==> src/rtl/if_stage_pc_reg.sv <==
// Instruction-fetch PC register, IF/ID pipeline register and imem req/ready handshake with a one-entry skid buffer.
// Optional sticky misalignment trap is enabled by defining IF_ALIGN_TRAP_EN.
module if_stage_pc_reg #(
  parameter logic [31:0] RESET_PC  = 32'h0000_0000,
  parameter logic [31:0] PC_STEP   = 32'd4,
  parameter logic [31:0] NOP_INSTR = 32'h0000_0000
) (
  input  logic        clk,
  input  logic        rst,
  input  logic        stall,
  input  logic        flush,
  input  logic [31:0] pc_next,
  output logic [31:0] pc,
  output logic [31:0] pc_plus4,
  output logic        imem_req,
  input  logic        imem_ready,
  input  logic [31:0] imem_instr,
  output logic [31:0] if_id_instr,
  output logic [31:0] if_id_pc,
`ifdef IF_ALIGN_TRAP_EN
  output logic        if_id_valid,
  output logic        misalign
`else
  output logic        if_id_valid
`endif
);

  typedef enum logic [1:0] {
    IDLE  = 2'd0,
    FETCH = 2'd1,
    HOLD  = 2'd2
  } state_t;

  state_t      state_r;
  logic [31:0] pc_r;
  logic [31:0] skid_r;
  logic [31:0] if_id_instr_r;
  logic [31:0] if_id_pc_r;
  logic        if_id_valid_r;
  logic        imem_req_r;
  logic        accept_s;
  logic        pc_load_s;
  logic [31:0] pc_load_val_s;
  logic        mis_next_s;

  // A response only counts while a request is actually outstanding.
  assign accept_s = imem_req_r & imem_ready;

`ifdef IF_ALIGN_TRAP_EN
  logic misalign_r;

  // The PC takes the raw target; a misaligned load sets the sticky trap flag.
  always_comb begin
    pc_load_val_s = pc_next;
    if (pc_load_s) begin
      mis_next_s = misalign_r | (pc_next[1:0] != 2'b00);
    end else begin
      mis_next_s = misalign_r;
    end
  end

  // Sticky alignment error, cleared only by reset.
  always_ff @(posedge clk or posedge rst) begin
    if (rst) begin
      misalign_r <= 1'b0;
    end else begin
      misalign_r <= mis_next_s;
    end
  end

  assign misalign = misalign_r;
`else
  // Without the trap, low address bits are dropped so the PC stays word aligned.
  always_comb begin
    pc_load_val_s = pc_next & 32'hFFFF_FFFC;
    mis_next_s    = 1'b0;
  end
`endif

  // Cycles in which the PC advances to pc_next.
  always_comb begin
    pc_load_s = 1'b0;
    if (flush) begin
      pc_load_s = 1'b1;
    end else begin
      case (state_r)
        FETCH:   pc_load_s = accept_s & ~stall;
        HOLD:    pc_load_s = ~stall;
        default: pc_load_s = 1'b0;
      endcase
    end
  end

  // Fetch FSM: PC, skid buffer, IF/ID register and the registered request.
  always_ff @(posedge clk or posedge rst) begin
    if (rst) begin
      state_r       <= IDLE;
      pc_r          <= RESET_PC;
      skid_r        <= NOP_INSTR;
      if_id_instr_r <= NOP_INSTR;
      if_id_pc_r    <= 32'h0000_0000;
      if_id_valid_r <= 1'b0;
      imem_req_r    <= 1'b0;
    end else if (flush) begin
      state_r       <= FETCH;
      pc_r          <= pc_load_val_s;
      skid_r        <= NOP_INSTR;
      if_id_instr_r <= NOP_INSTR;
      if_id_valid_r <= 1'b0;
      imem_req_r    <= ~mis_next_s;
    end else begin
      case (state_r)
        IDLE: begin
          state_r    <= FETCH;
          imem_req_r <= ~mis_next_s;
        end
        FETCH: begin
          if (accept_s && !stall) begin
            if_id_instr_r <= imem_instr;
            if_id_pc_r    <= pc_r;
            if_id_valid_r <= ~mis_next_s;
            pc_r          <= pc_load_val_s;
            imem_req_r    <= ~mis_next_s;
          end else if (accept_s) begin
            // Response arrived under stall: park it until the stall clears.
            skid_r     <= imem_instr;
            state_r    <= HOLD;
            imem_req_r <= 1'b0;
          end else if (!stall) begin
            if_id_valid_r <= 1'b0;
          end else begin
            if_id_valid_r <= if_id_valid_r;
          end
        end
        HOLD: begin
          if (!stall) begin
            if_id_instr_r <= skid_r;
            if_id_pc_r    <= pc_r;
            if_id_valid_r <= ~mis_next_s;
            pc_r          <= pc_load_val_s;
            state_r       <= FETCH;
            imem_req_r    <= ~mis_next_s;
          end else begin
            imem_req_r <= 1'b0;
          end
        end
        default: begin
          state_r       <= IDLE;
          if_id_valid_r <= 1'b0;
          imem_req_r    <= 1'b0;
        end
      endcase
    end
  end

  assign pc          = pc_r;
  assign pc_plus4    = pc_r + PC_STEP;
  assign imem_req    = imem_req_r;
  assign if_id_instr = if_id_instr_r;
  assign if_id_pc    = if_id_pc_r;
  assign if_id_valid = if_id_valid_r;

endmodule
==> config.mk <==
export PLATFORM = ihp-sg13g2
export DESIGN_NAME = if_stage_pc_reg
export DESIGN_NICKNAME = d
export VERILOG_FILES = /design/src/rtl/if_stage_pc_reg.sv
export SDC_FILE = /design/constraint.sdc
export NUM_CORES = 1
export LEC_CHECK = 0
export BUFFER_PORTS_ARGS = -buffer_cell sg13g2_buf_2
export CORE_ASPECT_RATIO = 1.75
export CORE_MARGIN = 22
export CORE_UTILIZATION = 40
export DETAILED_ROUTE_END_ITERATION = 10
export SKIP_CTS_REPAIR_TIMING = 1
export SLEW_MARGIN = 5
export SYNTH_ARGS = -nofsm -noshare
export SYNTH_HDL_FRONTEND = slang
export SYNTH_SLANG_ARGS = --single-unit
==> constraint.sdc <==
create_clock -name clk -period 3.3 [get_ports clk]
set_clock_uncertainty 0.15 [all_clocks]
set_input_delay 0.495 -clock clk [delete_from_list [all_inputs] [get_ports clk]]
set_output_delay 0.495 -clock clk [all_outputs]
set_load 0.01 [all_outputs]
==> insert_results.sql, run 1 <==
INSERT INTO impl_metrics (metric_group, metric, value, unit) VALUES
('pwr', 'largest_voltage_drop_on_the_vdd_net', '5252', 'uV'),
('finish', 'synthToLayoutAreaGrowth', '27.00', '%'),
('cts', 'cts_htree_levels', '5', ''),
('grt', 'pin_count_of_the_biggest_net_entering_global_routing', '17', ''),
('critical_path', 'cp_data_arrival_time', '1.91', 'ns'),
('die', 'fp-row-count', '58', ''),
('cts', 'cts_tree', 'built', ''),
('timing', 'period_share', '77.45', '%'),
('timing', 'pins_over_their_fanout_limit', '1', ''),
('detailed_routing', 'detailedRoute.firstPassIterationCount', '4', ''),
('pwr', 'power_density', '365.0', 'nW/um2'),
('synth', 'postSynthCellCount', '543', ''),
('pwr', 'p_switching', '1027', 'uW'),
('detailed_routing', 'vias_per_cell', '6.148', ''),
('grt', 'global_route_wire_length_before_repair', '39330', 'um'),
('synth', 'post-synth-top-area-cell', 'sg13g2_dfrbpq_1', ''),
('critical_path', 'crit_path_start_kind', 'flip-flop', ''),
('detailed_routing', 'drt_wl_total', '26610', 'um'),
('pwr', 'seqPwrFrac', '48.8', '%'),
('timing', 'tns', '0', 'ns'),
('finish', 'sequential_cell_area', '6271', 'um2'),
('pwr', 'power_leakage', '0.9495', 'uW'),
('timing', 'finalWorstPathRequiredPeriod', '2.556', 'ns'),
('finish', 'count_of_filler_cells_inserted_in_the_layout', '1514', ''),
('finish', 'nets', '866', ''),
('finish', 'layout-drive-gt1-share', '31.45', '%'),
('detailed_routing', 'remaining_drc_errors', '0', ''),
('cts', 'clkSlewWorstSetupHoldPaths', '0.02', 'ns'),
('critical_path', 'worst_setup_path_end_kind', 'output port', ''),
('run_status', 'violated_checks', 'fanout limit', ''),
('cts', 'clk_root_buffer_cell', 'sg13g2_buf_8', ''),
('die', 'start_util', '40.52', '%'),
('grt', 'globalRouteTotalUtil', '7.803', '%'),
('cts', 'cts_inserted_buffers', '49', ''),
('die', 'floorplan.die.height', '265.5', 'um'),
('critical_path', 'cp_max_fo', '8', ''),
('pwr', 'internal-power', '4170', 'uW'),
('timing', 'achievable-frequency', '391.3', 'MHz'),
('grt', 'via_count_of_the_first_global_routing_pass', '5160', ''),
('placed_design', 'gpl.final_weighted_congestion', '0.5851', ''),
('detailed_routing', 'drt_first_iter_violations', '209', ''),
('die', 'boundaryPins', '199', ''),
('critical_path', 'reg2regPathDepth', '6', ''),
('synth', 'synthFlopType', 'sg13g2_dfrbpq_1', ''),
('timing', 'rsz0062_at_grt', 'no', ''),
('critical_path', 'worstSetupStartpoint', 'pc[2]', ''),
('synth', 'syn_avg_cell_area', '20.65', 'um2'),
('worst_hold_path', 'worst_min_delay_path_startpoint', 'if_id_instr[8]', ''),
('placed_design', 'placed_wire_length_estimate', '21230', 'um'),
('detailed_routing', 'vias', '4888', ''),
('critical_path', 'reg2reg_setup_slack', '1.31', 'ns'),
('run_status', 'run_status', 'finished, violations left', ''),
('grt', 'globalRoute.totalOverflow', '0', ''),
('synth', 'synth_top_cells_by_area', 'sg13g2_dfrbpq_1 (56%), sg13g2_mux2_1 (15%), sg13g2_nor3_1 (5.4%)', ''),
('synth', 'synth.yosys.seq_area_share', '55.92', '%'),
('critical_path', 'r2r-start', 'state_r[0]', ''),
('pwr', 'combinational_group_share_of_total_power', '12.4', '%'),
('die', 'core-area', '27680', 'um2'),
('critical_path', 'crit-reg2reg-capture', 'pc[13]', ''),
('die', 'taps', '0', ''),
('synth', 'netlist_area_before_placement', '11210', 'um2'),
('placed_design', 'port_buffers', '190', ''),
('critical_path', 'timing.critical_path.required', '2.65', 'ns'),
('timing', 'holdWs', '0.1406', 'ns'),
('cts', 'clock-sinks', '128', ''),
('synth', 'synthDominantCellAreaShare', '55.92', '%'),
('worst_hold_path', 'kind_of_path_behind_the_tightest_hold_check', 'reg -> reg', ''),
('synth', 'ys_seq_elements', '128', ''),
('worst_hold_path', 'hold_path_depth', '2', ''),
('critical_path', 'worstSetupPathType', 'reg -> out', ''),
('timing', 'number_of_hold_slack_violations_in_the_final_timing_report', '0', '');
-- power by group through the flow --
stage / Combinational (uW) / Clock, uW / Sequential [uW]
floorplan: 328 / 0 / 2560
global placement: 641 / 0 / 2540
detailed placement: 649 / 0 / 2550
CTS: 654 / 2040 / 2540
global route: 700 / 2120 / 2560
finish: 643 / 2020 / 2540
-- worst max-delay path by stage --
stage / end / depth (start not counted)
floorplan: if_id_instr[0] / 1
global placement: pc[16] / 7
detailed placement: pc_plus4[25] / 6
CTS: pc_plus4[25] / 6
global route: pc_plus4[25] / 6
finish: pc_plus4[25] / 6
-- layout by cell type (no fill, tap or decap), drive strengths merged --
cell and instances:
a21o 2, a21oi 35, a221oi 1, a22oi 32, and2 4, and3 1, buf 307, dfrbpq 128
inv 37, mux2 92, nand2 10, nand2b 2, nand3 13, nand4 13, nor2 6, nor2b 2
nor3 69, nor4 2, o21ai 3, or3 1, tielo 6, xnor2 24, xor2 5
-- sequential cells by signal (all words and copies together), names as in the netlist --
name / flops
if_id_instr: 32
skid_r: 32
if_id_pc: 30
pc: 30
state_r: 2
if_id_valid: 1
imem_req: 1
-- routing by layer --
| metal | vias up | share of wire [%] | wire [um] | track usage, % |
|---|---|---|---|---|
| Metal1 | 2496 | - | - | - |
| Metal4 | 0 | 0.69 | 183 | 0 |
| Metal3 | 45 | 45 | 11950 | 11.97 |
| Metal5 | - | 0 | 0 | 0 |
| Metal2 | 2347 | 54 | 14470 | 20.16 |
-- critical path, cell delays in order (launching register included) --
cell	delay, ns
sg13g2_dfrbpq_1	0.26
sg13g2_nand4_1	0.33
sg13g2_nor4_2	0.36
sg13g2_buf_1	0.22
sg13g2_nand4_1	0.16
sg13g2_xnor2_1	0.13
sg13g2_buf_2	0.10
-- cell families (layout without fill, tap and decap cells) --
group / count (synthesis) / count (layout) / synth area share, %
DFF: 128 / 128 / 55.92
other: 1 / 6 / 0.06472
xor gates and xnor gates: 29 / 29 / 3.754
buffers and inverters: 97 / 344 / 8.349
and+or+nand+nor: 123 / 123 / 10.42
muxes: 92 / 92 / 14.92
AOI/OAI and AO/OA: 73 / 73 / 6.575
-- layout make-up --
type | count | area share (%)
Clock buffer | 49 | 10.56
Inverter | 37 | 1.452
Multi-Input combinational cell | 317 | 28.09
Sequential cell | 128 | 44.03
Tie cell | 6 | 0.3057
Timing Repair Buffer | 258 | 15.57
-- stage by stage --
stage,total power (uW),util [%],setup slack [ns],cell area (um2),std cells
floorplan,2887,-,0.2582,11250,548
global placement,3186,46.03,1.146,12740,746
detailed placement,3202,46.03,1.099,12740,746
CTS,5237,51.46,0.6968,14240,795
global route,5378,51.46,0.5480,14240,795
finish,5198,51.46,0.7442,14240,795
Power figures use the tool's default switching activity.
==> run 2: changes to the inputs <==
--- a/config.mk
+++ b/config.mk
@@ -5,11 +5,13 @@
 export SDC_FILE = /design/constraint.sdc
 export NUM_CORES = 1
 export LEC_CHECK = 0
+export ABC_AREA = 1
 export BUFFER_PORTS_ARGS = -buffer_cell sg13g2_buf_2
 export CORE_ASPECT_RATIO = 1.75
 export CORE_MARGIN = 22
 export CORE_UTILIZATION = 40
 export DETAILED_ROUTE_END_ITERATION = 10
+export PLACE_DENSITY = 0.68
 export SKIP_CTS_REPAIR_TIMING = 1
 export SLEW_MARGIN = 5
 export SYNTH_ARGS = -nofsm -noshare
==> constraint.sdc (replaced) <==
create_clock -name clk -period 2.1 [get_ports clk]
set_clock_uncertainty 0.15 [all_clocks]
set_input_delay 0.315 -clock clk [delete_from_list [all_inputs] [get_ports clk]]
set_output_delay 0.315 -clock clk [all_outputs]
set_load 0.01 [all_outputs]
==> run 2 against run 1 <==
  * Power is 54% higher
  * Cell count increased by 28%
  * Non-clock buffer count grew 114
  * Routed wire length is 2.6% higher
  * Worst setup slack got worse by 1.5 ns
  * Critical endpoint is now pc_plus4[31]
  * Design area up 7.8%
  * Die area fell by 5.4%
  * Area after synthesis down 6.8%
  * The flow finishes with violations (fanout limit, setup timing)
  * Via count grew 15%
  * Clock-buffer cell count stayed put
  * Combinational power grew 59%
  * Worst hold slack got worse by 0.10 ns
==> insert_results.sql, run 2 <==
INSERT INTO impl_metrics (metric_group, metric, value, unit) VALUES
('run_status', 'run_status', 'finished, violations left', ''),
('run_status', 'violated_checks', 'fanout limit, setup timing', ''),
('finish', 'synthToLayoutAreaGrowth', '46.89', '%'),
('detailed_routing', 'route.antenna.remaining_nets', '0', ''),
('cts', 'ctsLongestPathBuffers', '3', ''),
('synth', 'synth.yosys.seq_area_share', '60.00', '%'),
('critical_path', 'cp_data_arrival_time', '2.39', 'ns'),
('cts', 'clk_root_buffer_cell', 'sg13g2_buf_8', ''),
('timing', 'worst_slew_margin_rel', '88.79', '%'),
('synth', 'netlist_area_before_placement', '10450', 'um2'),
('timing', 'finalWorstPathRequiredPeriod', '2.858', 'ns'),
('placed_design', 'placed_cells', '901', ''),
('timing', 'holdWs', '0.04013', 'ns'),
('die', 'core-area', '25810', 'um2'),
('finish', 'layout-drive-gt1-share', '26.18', '%'),
('timing', 'achievable-frequency', '349.9', 'MHz'),
('detailed_routing', 'remaining_drc_errors', '0', ''),
('synth', 'synthFlopType', 'sg13g2_dfrbpq_1', ''),
('cts', 'clock_latency', '0.36', 'ns'),
('pwr', 'power_density', '521.6', 'nW/um2'),
('timing', 'setup_violations', '18', ''),
('detailed_routing', 'drt_first_iter_violations', '245', ''),
('synth', 'yosys_warnings', '1', ''),
('die', 'design.die.area', '42850', 'um2'),
('timing', 'measured_slew_at_the_worst_slew_check_pin', '0.2811', 'ns'),
('die', 'taps', '0', ''),
('grt', 'pin_count_of_the_biggest_net_entering_global_routing', '17', ''),
('synth', 'synthDominantCellAreaShare', '60.00', '%'),
('synth', 'xor_xnor_share_of_the_synthesized_area', '2.361', '%'),
('finish', 'commonest_cells_after_routing_fill_and_taps_aside', 'sg13g2_buf_2 (204), sg13g2_o21ai_1 (139), sg13g2_dfrbpq_1 (128), sg13g2_nand2_1 (106), sg13g2_buf_1 (104)', ''),
('grt', 'global_route_wire_length_before_repair', '38900', 'um'),
('synth', 'syn_avg_cell_area', '16.38', 'um2'),
('cts', 'cts_tree', 'built', ''),
('detailed_routing', 'detailedRoute.firstPassIterationCount', '6', ''),
('timing', 'worst_slack', '-0.7577', 'ns'),
('cts', 'cts_htree_levels', '5', ''),
('synth', 'ys_seq_elements', '128', ''),
('critical_path', 'worst_setup_path_end_kind', 'output port', ''),
('synth', 'synth_cell_types', '20', ''),
('grt', 'number_of_antenna_violations_at_the_first_check_in_global_routing', '0', ''),
('placed_design', 'port_buffers', '190', ''),
('finish', 'finish.cell_count_without_fillers', '1020', ''),
('pwr', 'largest_voltage_drop_on_the_vdd_net', '7769', 'uV'),
('timing', 'number_of_hold_slack_violations_in_the_final_timing_report', '0', ''),
('die', 'floorplan.die.height', '257.8', 'um'),
('finish', 'final_area', '15350', 'um2'),
('grt', 'via_count_of_the_first_global_routing_pass', '5409', ''),
('critical_path', 'worstSetupPathType', 'reg -> out', ''),
('critical_path', 'crit_path_start_kind', 'flip-flop', ''),
('finish', 'mostFrequentLayoutCell', 'sg13g2_buf_2', ''),
('placed_design', 'gpl.final_weighted_congestion', '0.6062', ''),
('critical_path', 'timing.critical_path.required', '1.63', 'ns'),
('worst_hold_path', 'kind_of_path_behind_the_tightest_hold_check', 'in -> reg', ''),
('detailed_routing', 'vias', '5640', ''),
('critical_path', 'cp_max_fo', '3', ''),
('timing', 'total_count_of_max_transition_violations_in_the_final_report', '0', ''),
('placed_design', 'placed_wire_length_estimate', '20870', 'um'),
('synth', 'post-synth-top-area-cell', 'sg13g2_dfrbpq_1', ''),
('die', 'start_util', '40.49', '%'),
('detailed_routing', 'drt_wl_total', '27290', 'um'),
('finish', 'count_of_filler_cells_inserted_in_the_layout', '1326', ''),
('synth', 'synth_top_cells_by_area', 'sg13g2_dfrbpq_1 (60%), sg13g2_o21ai_1 (12%), sg13g2_nand2_1 (7.5%)', ''),
('grt', 'globalRouteTotalUtil', '8.133', '%'),
('pwr', 'power_leakage', '0.7793', 'uW'),
('cts', 'cts_inserted_buffers', '49', ''),
('synth', 'synth_compound_gate_area_share', '15.07', '%'),
('die', 'die-width', '166.2', 'um'),
('finish', 'nets', '1091', ''),
('job', 'drv_cap', '0', ''),
('cts', 'clock-sinks', '128', ''),
('die', 'boundaryPins', '199', ''),
('synth', 'postSynthCellCount', '638', ''),
('detailed_routing', 'post_drt_wl_per_cell', '26.76', 'um'),
('placed_design', 'placed_inst_area', '12750', 'um2'),
('timing', 'rsz0062_at_grt', 'yes', ''),
('timing', 'period_share', '136.1', '%'),
('synth', 'synth_commonest_cells', 'sg13g2_o21ai_1 (139), sg13g2_dfrbpq_1 (128), sg13g2_nand2_1 (108)', ''),
('synth', 'largest_family_of_logic_cells_by_synthesized_area', 'simple AND/OR/NAND/NOR gates', ''),
('cts', 'clkSlewWorstSetupHoldPaths', '0.02', 'ns'),
('synth', 'synthSimpleGateAreaFrac', '15.73', '%'),
('die', 'fp-row-count', '56', ''),
('synth', 'muxShareOfSynthArea', '0', '%'),
('timing', 'tns', '-5.963', 'ns'),
('synth', 'most_frequent_cell_after_synthesis', 'sg13g2_o21ai_1', ''),
('timing', 'pins_over_their_fanout_limit', '1', ''),
('finish', 'antenna-diode-count', '0', ''),
('detailed_routing', 'vias_per_cell', '5.529', ''),
('grt', 'globalRoute.totalOverflow', '0', '');
## run 2: path summary, 6_finish.rpt
check                      depth (start not counted)         endpoint  slack (ns)             from
setup / recovery                                  15     pc_plus4[31]       -0.76            pc[3]
hold / removal                                     3            pc[2]        0.04       pc_next[2]
setup reg to reg                                  10           pc[21]        0.33       state_r[0]
hold reg to reg                                    2  if_id_instr[19]        0.14  if_id_instr[19]
max in group asynchronous                          4       skid_r[28]        1.18              rst
min in group asynchronous                          2  if_id_instr[16]        0.08              rst
## run 2: cells by family (layout without fill, tap and decap cells)
family	count (synthesis)	in the layout
AO/OA/AOI/OAI	173	173
XOR/XNOR	17	17
flip-flops	128	128
buffers and inverters	115	492
AND/OR/NAND/NOR	204	204
other	1	6
## run 2: per-stage QoR
stage / power (uW) / utilization [%] / setup WS [ns]
3_5_place_dp: 4804 / 49.41 / -0.3443
6_report: 8007 / 59.48 / -0.7577
5_1_grt: 8283 / 59.48 / -0.9416
3_3_place_gp: 4792 / 49.41 / -0.2903
2_1_floorplan: 4259 / - / -0.5491
4_1_cts: 7967 / 55.24 / -0.7357
## run 2: final cells by class
type | count | area [um2] | share of cell area [%]
tie cells | 6 | 43.55 | 0.2837
inverters | 71 | 391.9 | 2.553
clock buffers | 49 | 1504 | 9.798
repair buffers | 372 | 3665 | 23.87
flip-flops and latches | 128 | 6271 | 40.85
multi-input cells | 394 | 3476 | 22.65
## run 2: report_power, final
| group | total [uW] | switching (uW) | internal (uW) |
|---|---|---|---|
| clock network | 3150 | 894 | 2250 |
| registers | 3850 | 119 | 3730 |
| logic | 1020 | 564 | 451 |
| total | 8010 | 1580 | 6430 |
## run 2: routing by layer
layer	routed length (um)	share of wire (%)	global-route usage (%)	vias to the layer above
Metal3	13170	48	14.12	99
Metal1	-	-	-	2948
Metal5	2	0.0073	0	-
Metal4	409	1.5	0	2
Metal2	13710	50	18.95	2591
## run 2: critical path, cell delays in order, from the launching register on
cell and delay [ns]:
sg13g2_dfrbpq_1 0.18, sg13g2_nand2_2 0.06, sg13g2_nor3_2 0.08, sg13g2_nand4_1 0.19
sg13g2_nor3_2 0.15, sg13g2_nand4_1 0.19, sg13g2_nor3_2 0.12, sg13g2_nand4_1 0.18
sg13g2_nor3_2 0.11, sg13g2_nand4_1 0.15, sg13g2_nor3_2 0.18, sg13g2_buf_8 0.13
sg13g2_nand3_1 0.09, sg13g2_nand2_1 0.05, sg13g2_nand2_1 0.06, sg13g2_buf_2 0.10
